[config.mk]
export PLATFORM = asap7
export DESIGN_NAME = acc_pixmap
export DESIGN_NICKNAME = d
export VERILOG_FILES = /design/src/rtl/acc_pkg.sv /design/src/rtl/acc_pix_op.sv /design/src/rtl/acc_pixmap.sv
export SDC_FILE = /design/constraint.sdc
export NUM_CORES = 1
export LEC_CHECK = 0
export BUFFER_PORTS_ARGS = -buffer_cell BUFx2_ASAP7_75t_R
export CAP_MARGIN = 20
export CORE_MARGIN = 0.75
export CORE_UTILIZATION = 60
export CORNER = TC
export DETAILED_ROUTE_END_ITERATION = 16
export GPL_TIMING_DRIVEN = 0
export PLACE_DENSITY = 0.83
export SETUP_SLACK_MARGIN = 30.0
export SLEW_MARGIN = 20
export SYNTH_ARGS = -nofsm -noshare
export SYNTH_HDL_FRONTEND = slang
export SYNTH_SLANG_ARGS = --single-unit
[constraint.sdc]
# times in ps, capacitances in fF
create_clock -name clk -period 440 [get_ports clk]
set_clock_uncertainty 5 [all_clocks]
set_input_delay 66 -clock clk [delete_from_list [all_inputs] [get_ports clk]]
set_output_delay 66 -clock clk [all_outputs]
set_load 0.5 [all_outputs]
[src/rtl/acc_pkg.sv]
// ============================================================================
// acc_pkg : shared types and image constants for the pixel-map accelerator
// Rev 1.0
// ============================================================================
`default_nettype none

package acc_pkg;

   typedef enum logic [2:0] {
      IDLE = 3'd0,
      RD   = 3'd1,
      CAP  = 3'd2,
      WR   = 3'd3,
      DONE = 3'd4
   } state_t;

   typedef enum logic [1:0] {
      MODE_INV = 2'd0,
      MODE_THR = 2'd1,
      MODE_CPY = 2'd2,
      MODE_BRT = 2'd3
   } mode_t;

   localparam int IMG_W     = 352;
   localparam int IMG_H     = 288;
   localparam int IMG_WORDS = 25344;

endpackage

`default_nettype wire

[src/rtl/acc_pix_op.sv]
// ============================================================================
// acc_pix_op : combinational per-pixel operation on one 8-bit byte lane
// Rev 1.0
// ============================================================================
`default_nettype none

module acc_pix_op
   import acc_pkg::*;
(
   input  logic [7:0] p,
   input  mode_t      m,
   input  logic [7:0] param,
   output logic [7:0] q
);

   logic [8:0] w_sum;

   // Brighten is summed in 9 bits so the carry drives saturation.
   assign w_sum = {1'b0, p} + {1'b0, param};

   always_comb begin
      q = p;
      case (m)
         MODE_INV: q = 8'hFF - p;
         MODE_THR: q = (p >= param) ? 8'hFF : 8'h00;
         MODE_CPY: q = p;
         MODE_BRT: q = w_sum[8] ? 8'hFF : w_sum[7:0];
         default:  q = p;
      endcase
   end

endmodule

`default_nettype wire

[src/rtl/acc_pixmap.sv]
// ============================================================================
// acc_pixmap : streams WORDS words from SRC_BASE through a 4-lane pixel op to
// DST_BASE, three cycles per word. Optional ACC_CYCLE_CNT_EN adds `cycles`.
// Rev 1.0
// ============================================================================
`default_nettype none

module acc_pixmap
   import acc_pkg::*;
#(
   parameter int WORDS    = IMG_WORDS,
   parameter int SRC_BASE = 0,
   parameter int DST_BASE = IMG_WORDS
) (
   input  logic        clk,
   input  logic        reset,
   output logic [15:0] addr,
   input  logic [31:0] dataR,
   output logic [31:0] dataW,
   output logic        en,
   output logic        we,
   input  logic        start,
   output logic        finish,
   input  logic [1:0]  mode,
   input  logic [7:0]  param
`ifdef ACC_CYCLE_CNT_EN
   ,
   output logic [31:0] cycles
`endif
);

   localparam logic [15:0] C_SRC  = 16'(SRC_BASE);
   localparam logic [15:0] C_DST  = 16'(DST_BASE);
   localparam logic [15:0] C_LAST = 16'(WORDS - 1);

   state_t      r_state;
   logic [15:0] r_idx;
   mode_t       r_mode;
   logic [7:0]  r_param;
   logic [31:0] w_result;

   generate
      for (genvar g = 0; g < 4; g++) begin : g_lane
         acc_pix_op u_op (
            .p     (dataR[8*g +: 8]),
            .m     (r_mode),
            .param (r_param),
            .q     (w_result[8*g +: 8])
         );
      end
   endgenerate

   // addr is preloaded on entry to RD/WR so it is valid during the request.
   always_ff @(posedge clk or posedge reset) begin
      if (reset) begin
         r_state <= IDLE;
         r_idx   <= 16'd0;
         r_mode  <= MODE_INV;
         r_param <= 8'd0;
         addr    <= 16'd0;
         dataW   <= 32'd0;
      end else begin
         case (r_state)
            IDLE: begin
               if (start) begin
                  r_mode  <= mode_t'(mode);
                  r_param <= param;
                  r_idx   <= 16'd0;
                  addr    <= C_SRC;
                  r_state <= RD;
               end
            end
            RD: r_state <= CAP;
            CAP: begin
               dataW   <= w_result;
               addr    <= C_DST + r_idx;
               r_state <= WR;
            end
            WR: begin
               if (r_idx == C_LAST) begin
                  r_state <= DONE;
               end else begin
                  r_idx   <= r_idx + 16'd1;
                  addr    <= C_SRC + r_idx + 16'd1;
                  r_state <= RD;
               end
            end
            DONE: begin
               if (!start) r_state <= IDLE;
            end
            default: r_state <= IDLE;
         endcase
      end
   end

   assign en     = (r_state == RD) || (r_state == WR);
   assign we     = (r_state == WR);
   assign finish = (r_state == DONE);

`ifdef ACC_CYCLE_CNT_EN
   logic w_busy;
   assign w_busy = (r_state == RD) || (r_state == CAP) || (r_state == WR);

   always_ff @(posedge clk or posedge reset) begin
      if (reset) begin
         cycles <= 32'd0;
      end else if (r_state == IDLE && start) begin
         cycles <= 32'd0;
      end else if (w_busy && cycles != 32'hFFFF_FFFF) begin
         cycles <= cycles + 32'd1;
      end
   end
`endif

endmodule

`default_nettype wire

# After elaboration in Yosys (flattened, before gate mapping)
# Cells that the tools add are included.
# op_classes
n_lt_le_gt_ge,4
n_eq_ne,11
n_reduce_logical,9
n_addsub,10
n_mux,20
# op_table
op,count
8-bit case mux with 4 select lines,4
8-bit two-way mux,8
16-bit case mux with 3 select lines,1
8-bit by 8-bit adder with 9-bit output,4
8-bit greater-or-equal comparator,4
16-bit two-way mux,2
16-bit case mux with 2 select lines,1
"8-bit subtractor, first input constant",4
"15-bit by 16-bit adder with 16-bit output, first input constant",1
"16-bit by 1-bit adder with 16-bit output, second input constant",1
"16-bit by 15-bit == test with 1-bit output, second input constant",1
3-bit case mux with 5 select lines,1
3-bit two-way mux,3
"3-bit by 2-bit == test with 1-bit output, second input constant",2
"2-bit != test, second input constant",3
3-bit AND reduction,2
"2-bit == test, second input constant",2
2-bit AND reduction,2
"3-bit by 1-bit == test with 1-bit output, second input constant",1
"3-bit == test, second input constant",1
3-bit zero test,1
3-bit nonzero test,1
"2-bit by 1-bit == test with 1-bit output, second input constant",1
2-bit zero test,1
2 further kinds,2
# totals
output_inout_bits,51
in_bits,45
ff_bits,77
elab_cells,60

# Logic depth before layout (Yosys ltp)
# Gate-level depths: netlist of the first run.
# depth
word_depth,3
ltp_mapped,12

# Hierarchy
# Synthesis of the first run repeated with hierarchy kept, for this count alone.
# unflattened
hier_cells,877
hier_area_um2,110.225
# by_module_without_submodules
mod,cells_per_inst,instances,area_per_inst_um2
acc_pixmap,409,1,58.145
acc_pix_op,117,4,13.020

# Worst setup path after synthesis of the first run
# No wires, ideal clock.
# synth_path
path_kind,reg2reg
from,register r_param[0]
to,register dataW[26]
arrival_ps,387.8
path_stages_with_launch,13
setup_slack_ps,38.7
setup_time_ps,8.5
period_less_slack_ps,401.3
path_cell_list,DFFASRHQNx1 -> BUFx2 -> INVx1 -> AND2x2 -> INVx1 -> FAx1 -> MAJx2 -> AO21x1 -> AO21x1 -> OR4x1 -> AO21x1 -> AND4x1 -> AO21x1
# synth_via
elab_chain_cells,3
# synth_lines
item,line_no,rtl
from (decl),acc_pixmap.sv:39,logic [7:0] r_param;
from (signal assigned),acc_pixmap.sv:67,r_param <= param;
8-bit by 8-bit adder with 9-bit output / 8-bit greater-or-equal comparator (equally long branches),"acc_pix_op.sv:19, acc_pix_op.sv:25",
8-bit two-way mux (on tied branches),"acc_pix_op.sv:27, acc_pix_op.sv:25",
8-bit case mux with 4 select lines (*),acc_pix_op.sv:23,case (m)
to (signal assigned),acc_pixmap.sv:75,dataW <= w_result;
to (decl),acc_pixmap.sv:19,"output logic [31:0] dataW,"
# Every way passes the cells marked *; elsewhere a longest branch is shown, timed or not.
# A chain may end at the register's enable or synchronous reset.

# Worst setup path in the final report of the first run
# layout_path
from,register r_idx[1]
to,register addr[11]
# layout_via
elab_chain_cells,3
# layout_lines
item,line_no,rtl
from (decl),acc_pixmap.sv:37,logic [15:0] r_idx;
from (signal assigned),acc_pixmap.sv:83,r_idx <= r_idx + 16'd1;
16-bit by 1-bit adder with 16-bit output / 16-bit by 15-bit == test with 1-bit output (equally long branches),"acc_pixmap.sv:84, acc_pixmap.sv:80",
16-bit two-way mux / 2-bit != test (equally long branches),-,
16-bit case mux with 3 select lines / 3-bit AND reduction (equally long branches),-,
to (signal assigned),acc_pixmap.sv:76,addr <= C_DST + r_idx;
to (signal assigned),acc_pixmap.sv:84,addr <= C_SRC + r_idx + 16'd1;
to (decl),acc_pixmap.sv:17,"output logic [15:0] addr,"
# Several ways; a longest one is shown, not always the timed one. The select of a mux whose other input is x is not followed.

==> run_results.csv, run 1 <==
group,metric,value,unit
worst_setup_path,setup.worst_path.end,"addr[11]",
die,row_count,48,
synth,synth_xor_xnor_area_share,9.44,%
route,totalWireLength,2390,um
synth,synth_sequential_area_ratio,28.6,%
global_route,grt_pass1_vias,7266,
sta,finalHoldViolCount,0,
worst_setup_path,cp-end-kind,"register",
synth,avgSynthCellArea,0.125,sq um
status,outcome,"complete, no violations",
clocking,cts_sinks,77,
worst_setup_path,r2r_slack,36,ps
synth,synth_fa_ha_area_share,4.53,%
synth,synth-simple-area-share,19.7,%
sta,finalSetupViolCount,0,
clocking,cts.path.max_buffers,2,
sta,worst_pin_slew,105,ps
synth,synth.top_cells.by_count,"106 x AO21x1, 93 x INVx1, 77 x DFFASRHQNx1",
hold_path,hold_class,"input port to asynchronous set/reset pin",
job,cap_viol_max_count,0,
route,drc,0,
synth,synth_ff_type,"DFFASRHQNx1",
layout,drive_gt1_share,41.0,%
sta,layout_setup_ws,35.7,ps
die,die-height,14.5,um
sta,fin_crit_sh,91.9,%
placement,port_buffers,80,
sta,slew_headroom,67.2,%
global_route,grt_usage,13.9,%
power,ir_drop,1.53,mV
sta,fin_crit,404,ps
route,wl_per_cell,2.19,um
global_route,globalRouteOverflowTotal,0,
synth,netlist_area,102,sq um
sta,fmax,2470,MHz
clocking,root_buffer,"BUFx4",
die,die_area,211,sq um
clocking,clk_pin_slew_worst_paths,24,ps
synth,yosys-top-cells-area,"DFFASRHQNx1 29%, AO21x1 9.1%, XNOR2x2 6.1%",
synth,synth_warnings,1,
route,first_pass_iters,4,
worst_setup_path,path_class,"register to register",
clocking,cts_buffers,9,
synth,ys_types,39,
placement,dp_hpwl,1810,um
route,ant_nets,0,
layout,antennaDiodeCount,0,
synth,synthCells,817,
layout,fin_nets,1041,
global_route,grt_max_degree,30,
placement,pre_cts_slack,-6.78,ps
synth,synth_compound_area_share,28.6,%
die,core,169,sq um
clocking,htree_levels,3,
synth,synth_comb_area_leader,"compound AO/OA/AOI/OAI gates",
placement,place_congestion,0.619,
worst_setup_path,crit_fanout,9,
worst_setup_path,required,484,ps
power,power_density,3120,nW/um^2
layout,utilization,69.4,%
worst_setup_path,arrival,448,ps
die,start_util,60.4,%
worst_setup_path,timing.rr.start,"r_idx[1]",
sta,rsz0062_at_grt,"true",
worst_setup_path,r2r-end,"addr[11]",
layout,area_growth,14.9,%
clocking,clk_latency,66,ps
worst_setup_path,startpoint_type,"register",
die,die_x,14.5,um
synth,yosysTopAreaCell,"DFFASRHQNx1",
synth,yosys.cell_count.top_type,"AO21x1",
die,io-pin-count,96,
power,p_leak,103,nW
clocking,cts_tree,"done",
synth,synth_top_area_share,28.6,%
synth,synth.ff_latch_count,77,
route,drt_iter0_markers,236,
route,viasPerCell,7.71,
worst_setup_path,crit_path_start,"r_idx[1]",
synth,async_flop_share,100,%
worst_setup_path,ff2ff_path_depth,9,
global_route,grt_pass1_wl,3700,um
route,vias,8428,
sta,drv_slew,0,
[through the flow]
stage	std cells	hold slack, ps	setup TNS [ps]	instance area, sq um	power [mW]
4_1_cts	1090	9.20	0	117	0.366
6_report	1093	9.08	0	117	0.366
3_5_place_dp	1071	52.4	-10.5	115	0.229
2_1_floorplan	893	49.8	0	105	0.209
3_3_place_gp	1069	51.8	-15.1	114	0.227
5_1_grt	1093	7.62	0	117	0.378
[registers in the layout, indices dropped and copies added, names as in the netlist]
register  flops
r_state       3
r_idx        16
addr         16
r_param       8
dataW        32
r_mode        2
[metal layers]
layer  vias up  track usage (%)  wire length [um]  part of all wire [%]
M6           0                0                 0                     0
M7           -                0                 0                     0
M1        3084                -                 -                     -
M3         731             25.1              1060                    44
M4          80             4.07               383                    16
M5           2             2.95                60                   2.5
M2        4531             36.0               890                    37
[placed cells by master, fill, tap and decap left out, types with 21 or more instances in the layout]
master       netlist  layout
BUFx2             60     139
AO21x1           106     105
INVx1             93      90
DFFASRHQNx1       77      77
TIEHIx1            1      77
NAND2x1           53      53
AND2x2            41      41
XNOR2x2           39      39
OR2x2             37      37
OA21x2            36      36
MAJx2             29      29
OR3x1             25      25
OAI21x1           21      21
XOR2x2            21      21
[critical path: stages, from the launching register on]
cell and delay (ps):
DFFASRHQNx1 80, OR5x1 63, OR3x1 54, OR4x1 51, NAND2x1 19, AO21x1 22
BUFx6f 22, INVx3 12, OA211x2 40, AOI21x1 13
[worst min path at each step]
stage / slack [ps] / end / cells after the start
global route: 8 / addr[2] / 2
global placement: 52 / dataW[13] / 1
CTS: 9 / addr[2] / 2
finish: 9 / addr[2] / 2
floorplan: 50 / dataW[11] / 1
detailed placement: 52 / dataW[13] / 1
[cells by family (layout without fill, tap and decap cells)]
group,count (synthesis),after routing
flip-flops,77,77
AO/OA/AOI/OAI,265,265
other,1,77
buffers and inverters,160,264
AND/OR/NAND/NOR,221,221
adder cells (fa/ha/maj),33,33
XOR/XNOR,60,60
[layout make-up]
class	count	area (sq um)
Buffer	66	5.19
Clock buffer	12	1.40
Clock inverter	4	0.350
Fill cell	1009	51.6
Inverter	94	4.23
Multi-Input combinational cell	579	63.5
Sequential cell	77	29.2
Tap cell	96	2.80
Tie cell	77	3.37
Timing Repair Buffer	88	7.06
[report_power, final]
part	internal, mW	switching, mW
Combinational	0.0355	0.0398
Sequential	0.148	0.00198
Clock	0.0625	0.0775
Total	0.246	0.119
[what timing repair did]
action | in CTS | in global routing
gates resized for setup | 5 | 4
pin swaps | 0 | 1
hold buffers | 0 | 0
setup endpoints to repair | 26 | 12
endpoints found under the hold margin | 0 | 0
setup buffers | 3 | 3
No activity file was read; power rests on OpenSTA's default activity.
==> run 2: changes to the inputs <==
--- a/config.mk
+++ b/config.mk
@@ -5,14 +5,17 @@
 export SDC_FILE = /design/constraint.sdc
 export NUM_CORES = 1
 export LEC_CHECK = 0
+export ABC_CLOCK_PERIOD_IN_PS = 440
 export BUFFER_PORTS_ARGS = -buffer_cell BUFx2_ASAP7_75t_R
 export CAP_MARGIN = 20
 export CORE_MARGIN = 0.75
-export CORE_UTILIZATION = 60
+export CORE_UTILIZATION = 61
 export CORNER = TC
+export CTS_BUF_LIST = BUFx8_ASAP7_75t_R
+export CTS_CLUSTER_DIAMETER = 50
 export DETAILED_ROUTE_END_ITERATION = 16
 export GPL_TIMING_DRIVEN = 0
-export PLACE_DENSITY = 0.83
+export PLACE_DENSITY = 0.84
 export SETUP_SLACK_MARGIN = 30.0
 export SLEW_MARGIN = 20
 export SYNTH_ARGS = -nofsm -noshare
==> run 2 against run 1 <==
Clock-buffer cell count down 2. Critical path type unchanged. Final area up 0.37%. Non-clock buffer count up 2.
==> run_results.csv, run 2 (synthesis results as in run 1) <==
group,metric,value,unit
status,outcome,"complete, no violations",
sta,fin_crit,402,ps
sta,rsz0062_at_grt,"false",
placement,dp_hpwl,1810,um
clocking,cts.path.max_buffers,2,
clocking,clk_pin_slew_worst_paths,16,ps
layout,final_cell_mix,"138 x BUFx2, 105 x AO21x1, 92 x INVx1",
layout,area_growth,15.3,%
worst_setup_path,arrival,445,ps
route,drt_iter0_markers,309,
placement,port_buffers,80,
layout,largest_register_ffs,32,
global_route,grt_max_degree,34,
worst_setup_path,path_class,"register to register",
worst_setup_path,required,483,ps
clocking,cts_tree,"done",
die,core,164,sq um
global_route,busiest_layer,"M2",
worst_setup_path,startpoint_type,"register",
layout,design_area,118,sq um
power,ir_drop,1.29,mV
route,drc,0,
die,die_x,14.4,um
sta,worst_pin_slew,105,ps
sta,setup-tns-final,0,ps
worst_setup_path,cp-end-kind,"register",
die,die_area,208,sq um
clocking,root_buffer,"BUFx8",
layout,mostFrequentLayoutCell,"BUFx2",
global_route,grt_usage,14.0,%
route,vias,8403,
placement,placedInstanceArea,114,sq um
sta,finalSetupViolCount,0,
sta,layout_setup_ws,38.0,ps
layout,top_register,"dataW",
placement,pre_cts_slack,-8.86,ps
worst_setup_path,crit_fanout,9,
power,power_density,3280,nW/um^2
job,cap_viol_max_count,0,
die,die-height,14.4,um
die,start_util,62.2,%
sta,hold_ws,18.2,ps
global_route,gr-usage-m3,26.0,%
global_route,globalRouteOverflowTotal,0,
sta,slew_headroom,67.2,%
sta,finalHoldViolCount,0,
global_route,grt.m2_usage,35.9,%
clocking,cts_buffers,9,
layout,fin_nets,1043,
route,first_pass_iters,4,
placement,place_congestion,0.616,
route,wl_per_cell,2.22,um
global_route,grt_pass1_vias,7197,
clocking,htree_levels,3,
route,ant_nets,0,
sta,fin_crit_sh,91.4,%
route,totalWireLength,2420,um
global_route,grtUsagem4,4.39,%
die,row_count,47,
power,p_leak,104,nW
layout,antennaDiodeCount,0,
sta,fmax,2490,MHz
layout,drive_gt1_share,40.9,%
hold_path,hold_class,"input port to asynchronous set/reset pin",
sta,drv_slew,0,
clocking,cts_sinks,77,
layout,top_regs,"dataW (32), addr (16), r_idx (16)",
route,viasPerCell,7.69,
clocking,clk_latency,56,ps
global_route,grt_pass1_wl,3710,um
worst_setup_path,r2r_slack,38,ps
die,io-pin-count,96,
[run 2: cell count changes in the layout (fill, tap and decap cells not counted), sizes merged]
cell,before,now
INV,98,100
[run 2: cell type report]
class,count,area [sq um]
multi-input combinational,579,63.5
tie,77,3.37
tap,94,2.74
timing repair buffer,90,7.23
clock buffer,10,1.75
clock inverter,6,0.379
sequential,77,29.2
buffer,66,5.16
fill,962,46.3
inverter,94,4.24
[run 2: timing repair]
action                                  in CTS  in global routing
endpoints found under the hold margin        0                  0
pin swaps                                    0                  0
resized for setup                            6                  3
hold buffers                                 0                  0
endpoints found under the setup margin      26                 11
setup buffers                                4                  4
[run 2: worst paths after layout]
check,startpoint,end,cells past startpoint
min in group clk,param[4],r_param[4],2
worst min-delay path,reset,dataW[28],2
worst max-delay path,r_param[0],dataW[26],12
worst max register to register,r_param[0],dataW[26],12
worst min register to register,dataW[13],dataW[13],1
max in group asynchronous,reset,r_param[1],3
[run 2: worst max-delay path: stages, from the launching register on]
cell and delay [ps]:
DFFASRHQNx1 55, BUFx3 33, INVx4 22, AND2x2 29, INVx1 12, FAx1 30, MAJx2 40, AO21x1 27
AO21x2 37, OR4x1 39, AO21x1 23, AND4x1 18, AO21x1 21
[run 2: routing by layer]
metal	routed length [um]	vias to the layer above
M7	0	-
M6	0	0
M4	375	74
M3	1090	733
M5	54	0
M2	902	4508
M1	-	3088
[run 2: per-stage QoR]
stage	utilization (%)	instances	total power, mW
floorplan	-	893	0.209
global placement	69.5	1067	0.227
detailed placement	69.9	1069	0.230
CTS	71.5	1089	0.385
global route	71.8	1093	0.397
finish	71.8	1093	0.385
[run 2: power breakdown]
part	internal [mW]	switching, mW	total (mW)
sequential	0.149	0.00198	0.151
combinational	0.0355	0.0401	0.0758
clock	0.0812	0.0769	0.158
total	0.266	0.119	0.385
==> run 3: changes to the inputs <==
--- a/config.mk
+++ b/config.mk
@@ -8,6 +8,7 @@
 export ABC_CLOCK_PERIOD_IN_PS = 440
 export BUFFER_PORTS_ARGS = -buffer_cell BUFx2_ASAP7_75t_R
 export CAP_MARGIN = 20
+export CORE_ASPECT_RATIO = 0.7
 export CORE_MARGIN = 0.75
 export CORE_UTILIZATION = 61
 export CORNER = TC
==> run 3 against run 2 <==
Die area grew 0.30%. Final cell count shrank 1.3%. Clock-buffer cell count shrank 1. Sequential share of layout area is essentially flat. Clock power grew 3%. Total power grew 1.6%. Flip-flop and latch count is the same. First-iteration DRC count grew 1.9%. Non-clock buffer count grew 2. Core utilization grew 0.53 points. Via count grew 0.83%. Sequential power is essentially flat.
==> run_results.csv, run 3 (synthesis results as in run 1) <==
group,metric,value,unit
sta,drv_slew,0,
layout,fillers,907,
sta,finalSetupViolCount,0,
route,viasPerCell,7.85,
worst_setup_path,path_class,"register to register",
sta,hold_ws,12.7,ps
clocking,clk_latency,56,ps
die,core,163,sq um
route,first_pass_iters,4,
placement,placedInstanceArea,114,sq um
worst_setup_path,worstPathCellList,"OR5x1 > OR3x2 > OR4x1 > NAND2x1 > AO21x1 > BUFx6f > INVx3 > OA211x2 > AOI21x1",
placement,dpl.cell_count,1053,
clocking,cts_buffers,9,
clocking,hold_buffers,0,
worst_setup_path,crit_fanout,9,
worst_setup_path,slowest_stage,"DFFASRHQNx1",
sta,slew_headroom,68.6,%
die,die-height,12.3,um
worst_setup_path,max_stage_delay,76,ps
global_route,grt_usage,14.8,%
clocking,cts_tree,"done",
sta,fin_crit_sh,91.3,%
layout,utilization,72.3,%
layout,final_cell_mix,"138 x BUFx2, 105 x AO21x1, 91 x INVx1",
global_route,grt_pass1_vias,7272,
power,power_density,3330,nW/um^2
layout,design_area,118,sq um
placement,place_congestion,0.616,
route,vias,8473,
sta,fmax,2490,MHz
status,outcome,"complete, no violations",
worst_setup_path,cp-end-kind,"register",
clocking,clk_pin_slew_worst_paths,18,ps
layout,mostFrequentLayoutCell,"BUFx2",
global_route,grt_pass1_wl,3860,um
sta,rsz0062_at_grt,"false",
layout,area_growth,15.3,%
layout,top_regs,"dataW (32), addr (16), r_idx (16)",
route,totalWireLength,2540,um
hold_path,hold_class,"input port to asynchronous set/reset pin",
sta,finalHoldViolCount,0,
route,wl_per_cell,2.35,um
sta,setup-tns-final,0,ps
global_route,grt_max_degree,38,
die,start_util,62.7,%
worst_setup_path,critPathBufInv,2,
power,p_leak,105,nW
worst_setup_path,arrival,433,ps
worst_setup_path,startpoint_type,"register",
global_route,globalRouteOverflowTotal,0,
worst_setup_path,critical-path-top-delay-family,"simple AND/OR/NAND/NOR gates",
layout,drive_gt1_share,41.2,%
die,io-pin-count,96,
sta,worst_pin_slew,101,ps
placement,pre_cts_slack,-10.9,ps
power,power,0.391,mW
placement,dp_hpwl,1990,um
clocking,cts.path.max_buffers,2,
route,ant_nets,0,
layout,fin_nets,1045,
layout,top_register,"dataW",
layout,finalNonFillerCells,1079,
sta,fin_crit,402,ps
clocking,cts_sinks,77,
placement,port_buffers,80,
clocking,htree_levels,3,
job,cap_viol_max_count,0,
power,ir_drop,2.47,mV
worst_setup_path,required,471,ps
sta,layout_setup_ws,38.3,ps
clocking,root_buffer,"BUFx8",
route,drc,0,
layout,antennaDiodeCount,0,
die,die_x,17.0,um
route,drt_iter0_markers,315,
die,row_count,39,
layout,largest_register_ffs,32,
die,die_area,209,sq um
worst_setup_path,r2r_slack,38,ps
## run 3: timing repair
item                       4_1_cts  5_1_grt
setup buffers                    3        7
pin swaps                        0        2
gates resized for setup          4        6
setup endpoints to repair       26       18
## run 3: area by class of cell
type	instances	area [sq um]	area share [%]
Buffer	66	5.22	4.44
Clock buffer	9	1.57	1.34
Clock inverter	7	0.831	0.707
Inverter	94	4.23	3.60
Multi-Input combinational cell	579	63.5	54.0
Sequential cell	77	29.2	24.8
Tap cell	78	2.27	1.94
Tie cell	77	3.37	2.87
Timing Repair Buffer	92	7.41	6.30
## run 3: final timing paths
path                            from  cells after the start    endpoint
max reg2reg                 r_idx[2]                      9    addr[12]
min                            reset                      2     addr[0]
max in group asynchronous      reset                      3  r_param[1]
min reg2reg                dataW[15]                      1   dataW[15]
min in group clk            param[1]                      2  r_param[1]
max                         r_idx[2]                      9    addr[12]
## run 3: power by group
group	internal [mW]	switching (mW)
registers	0.149	0.00198
clock network	0.0778	0.0854
logic	0.0356	0.0414
## run 3: per-layer routing
metal	vias up	global-route usage [%]	wire length, um
M7	-	0	0
M6	0	0	0
M5	0	1.98	44
M4	64	6.22	510
M3	832	24.6	1030
M2	4485	40.6	956
M1	3092	-	-
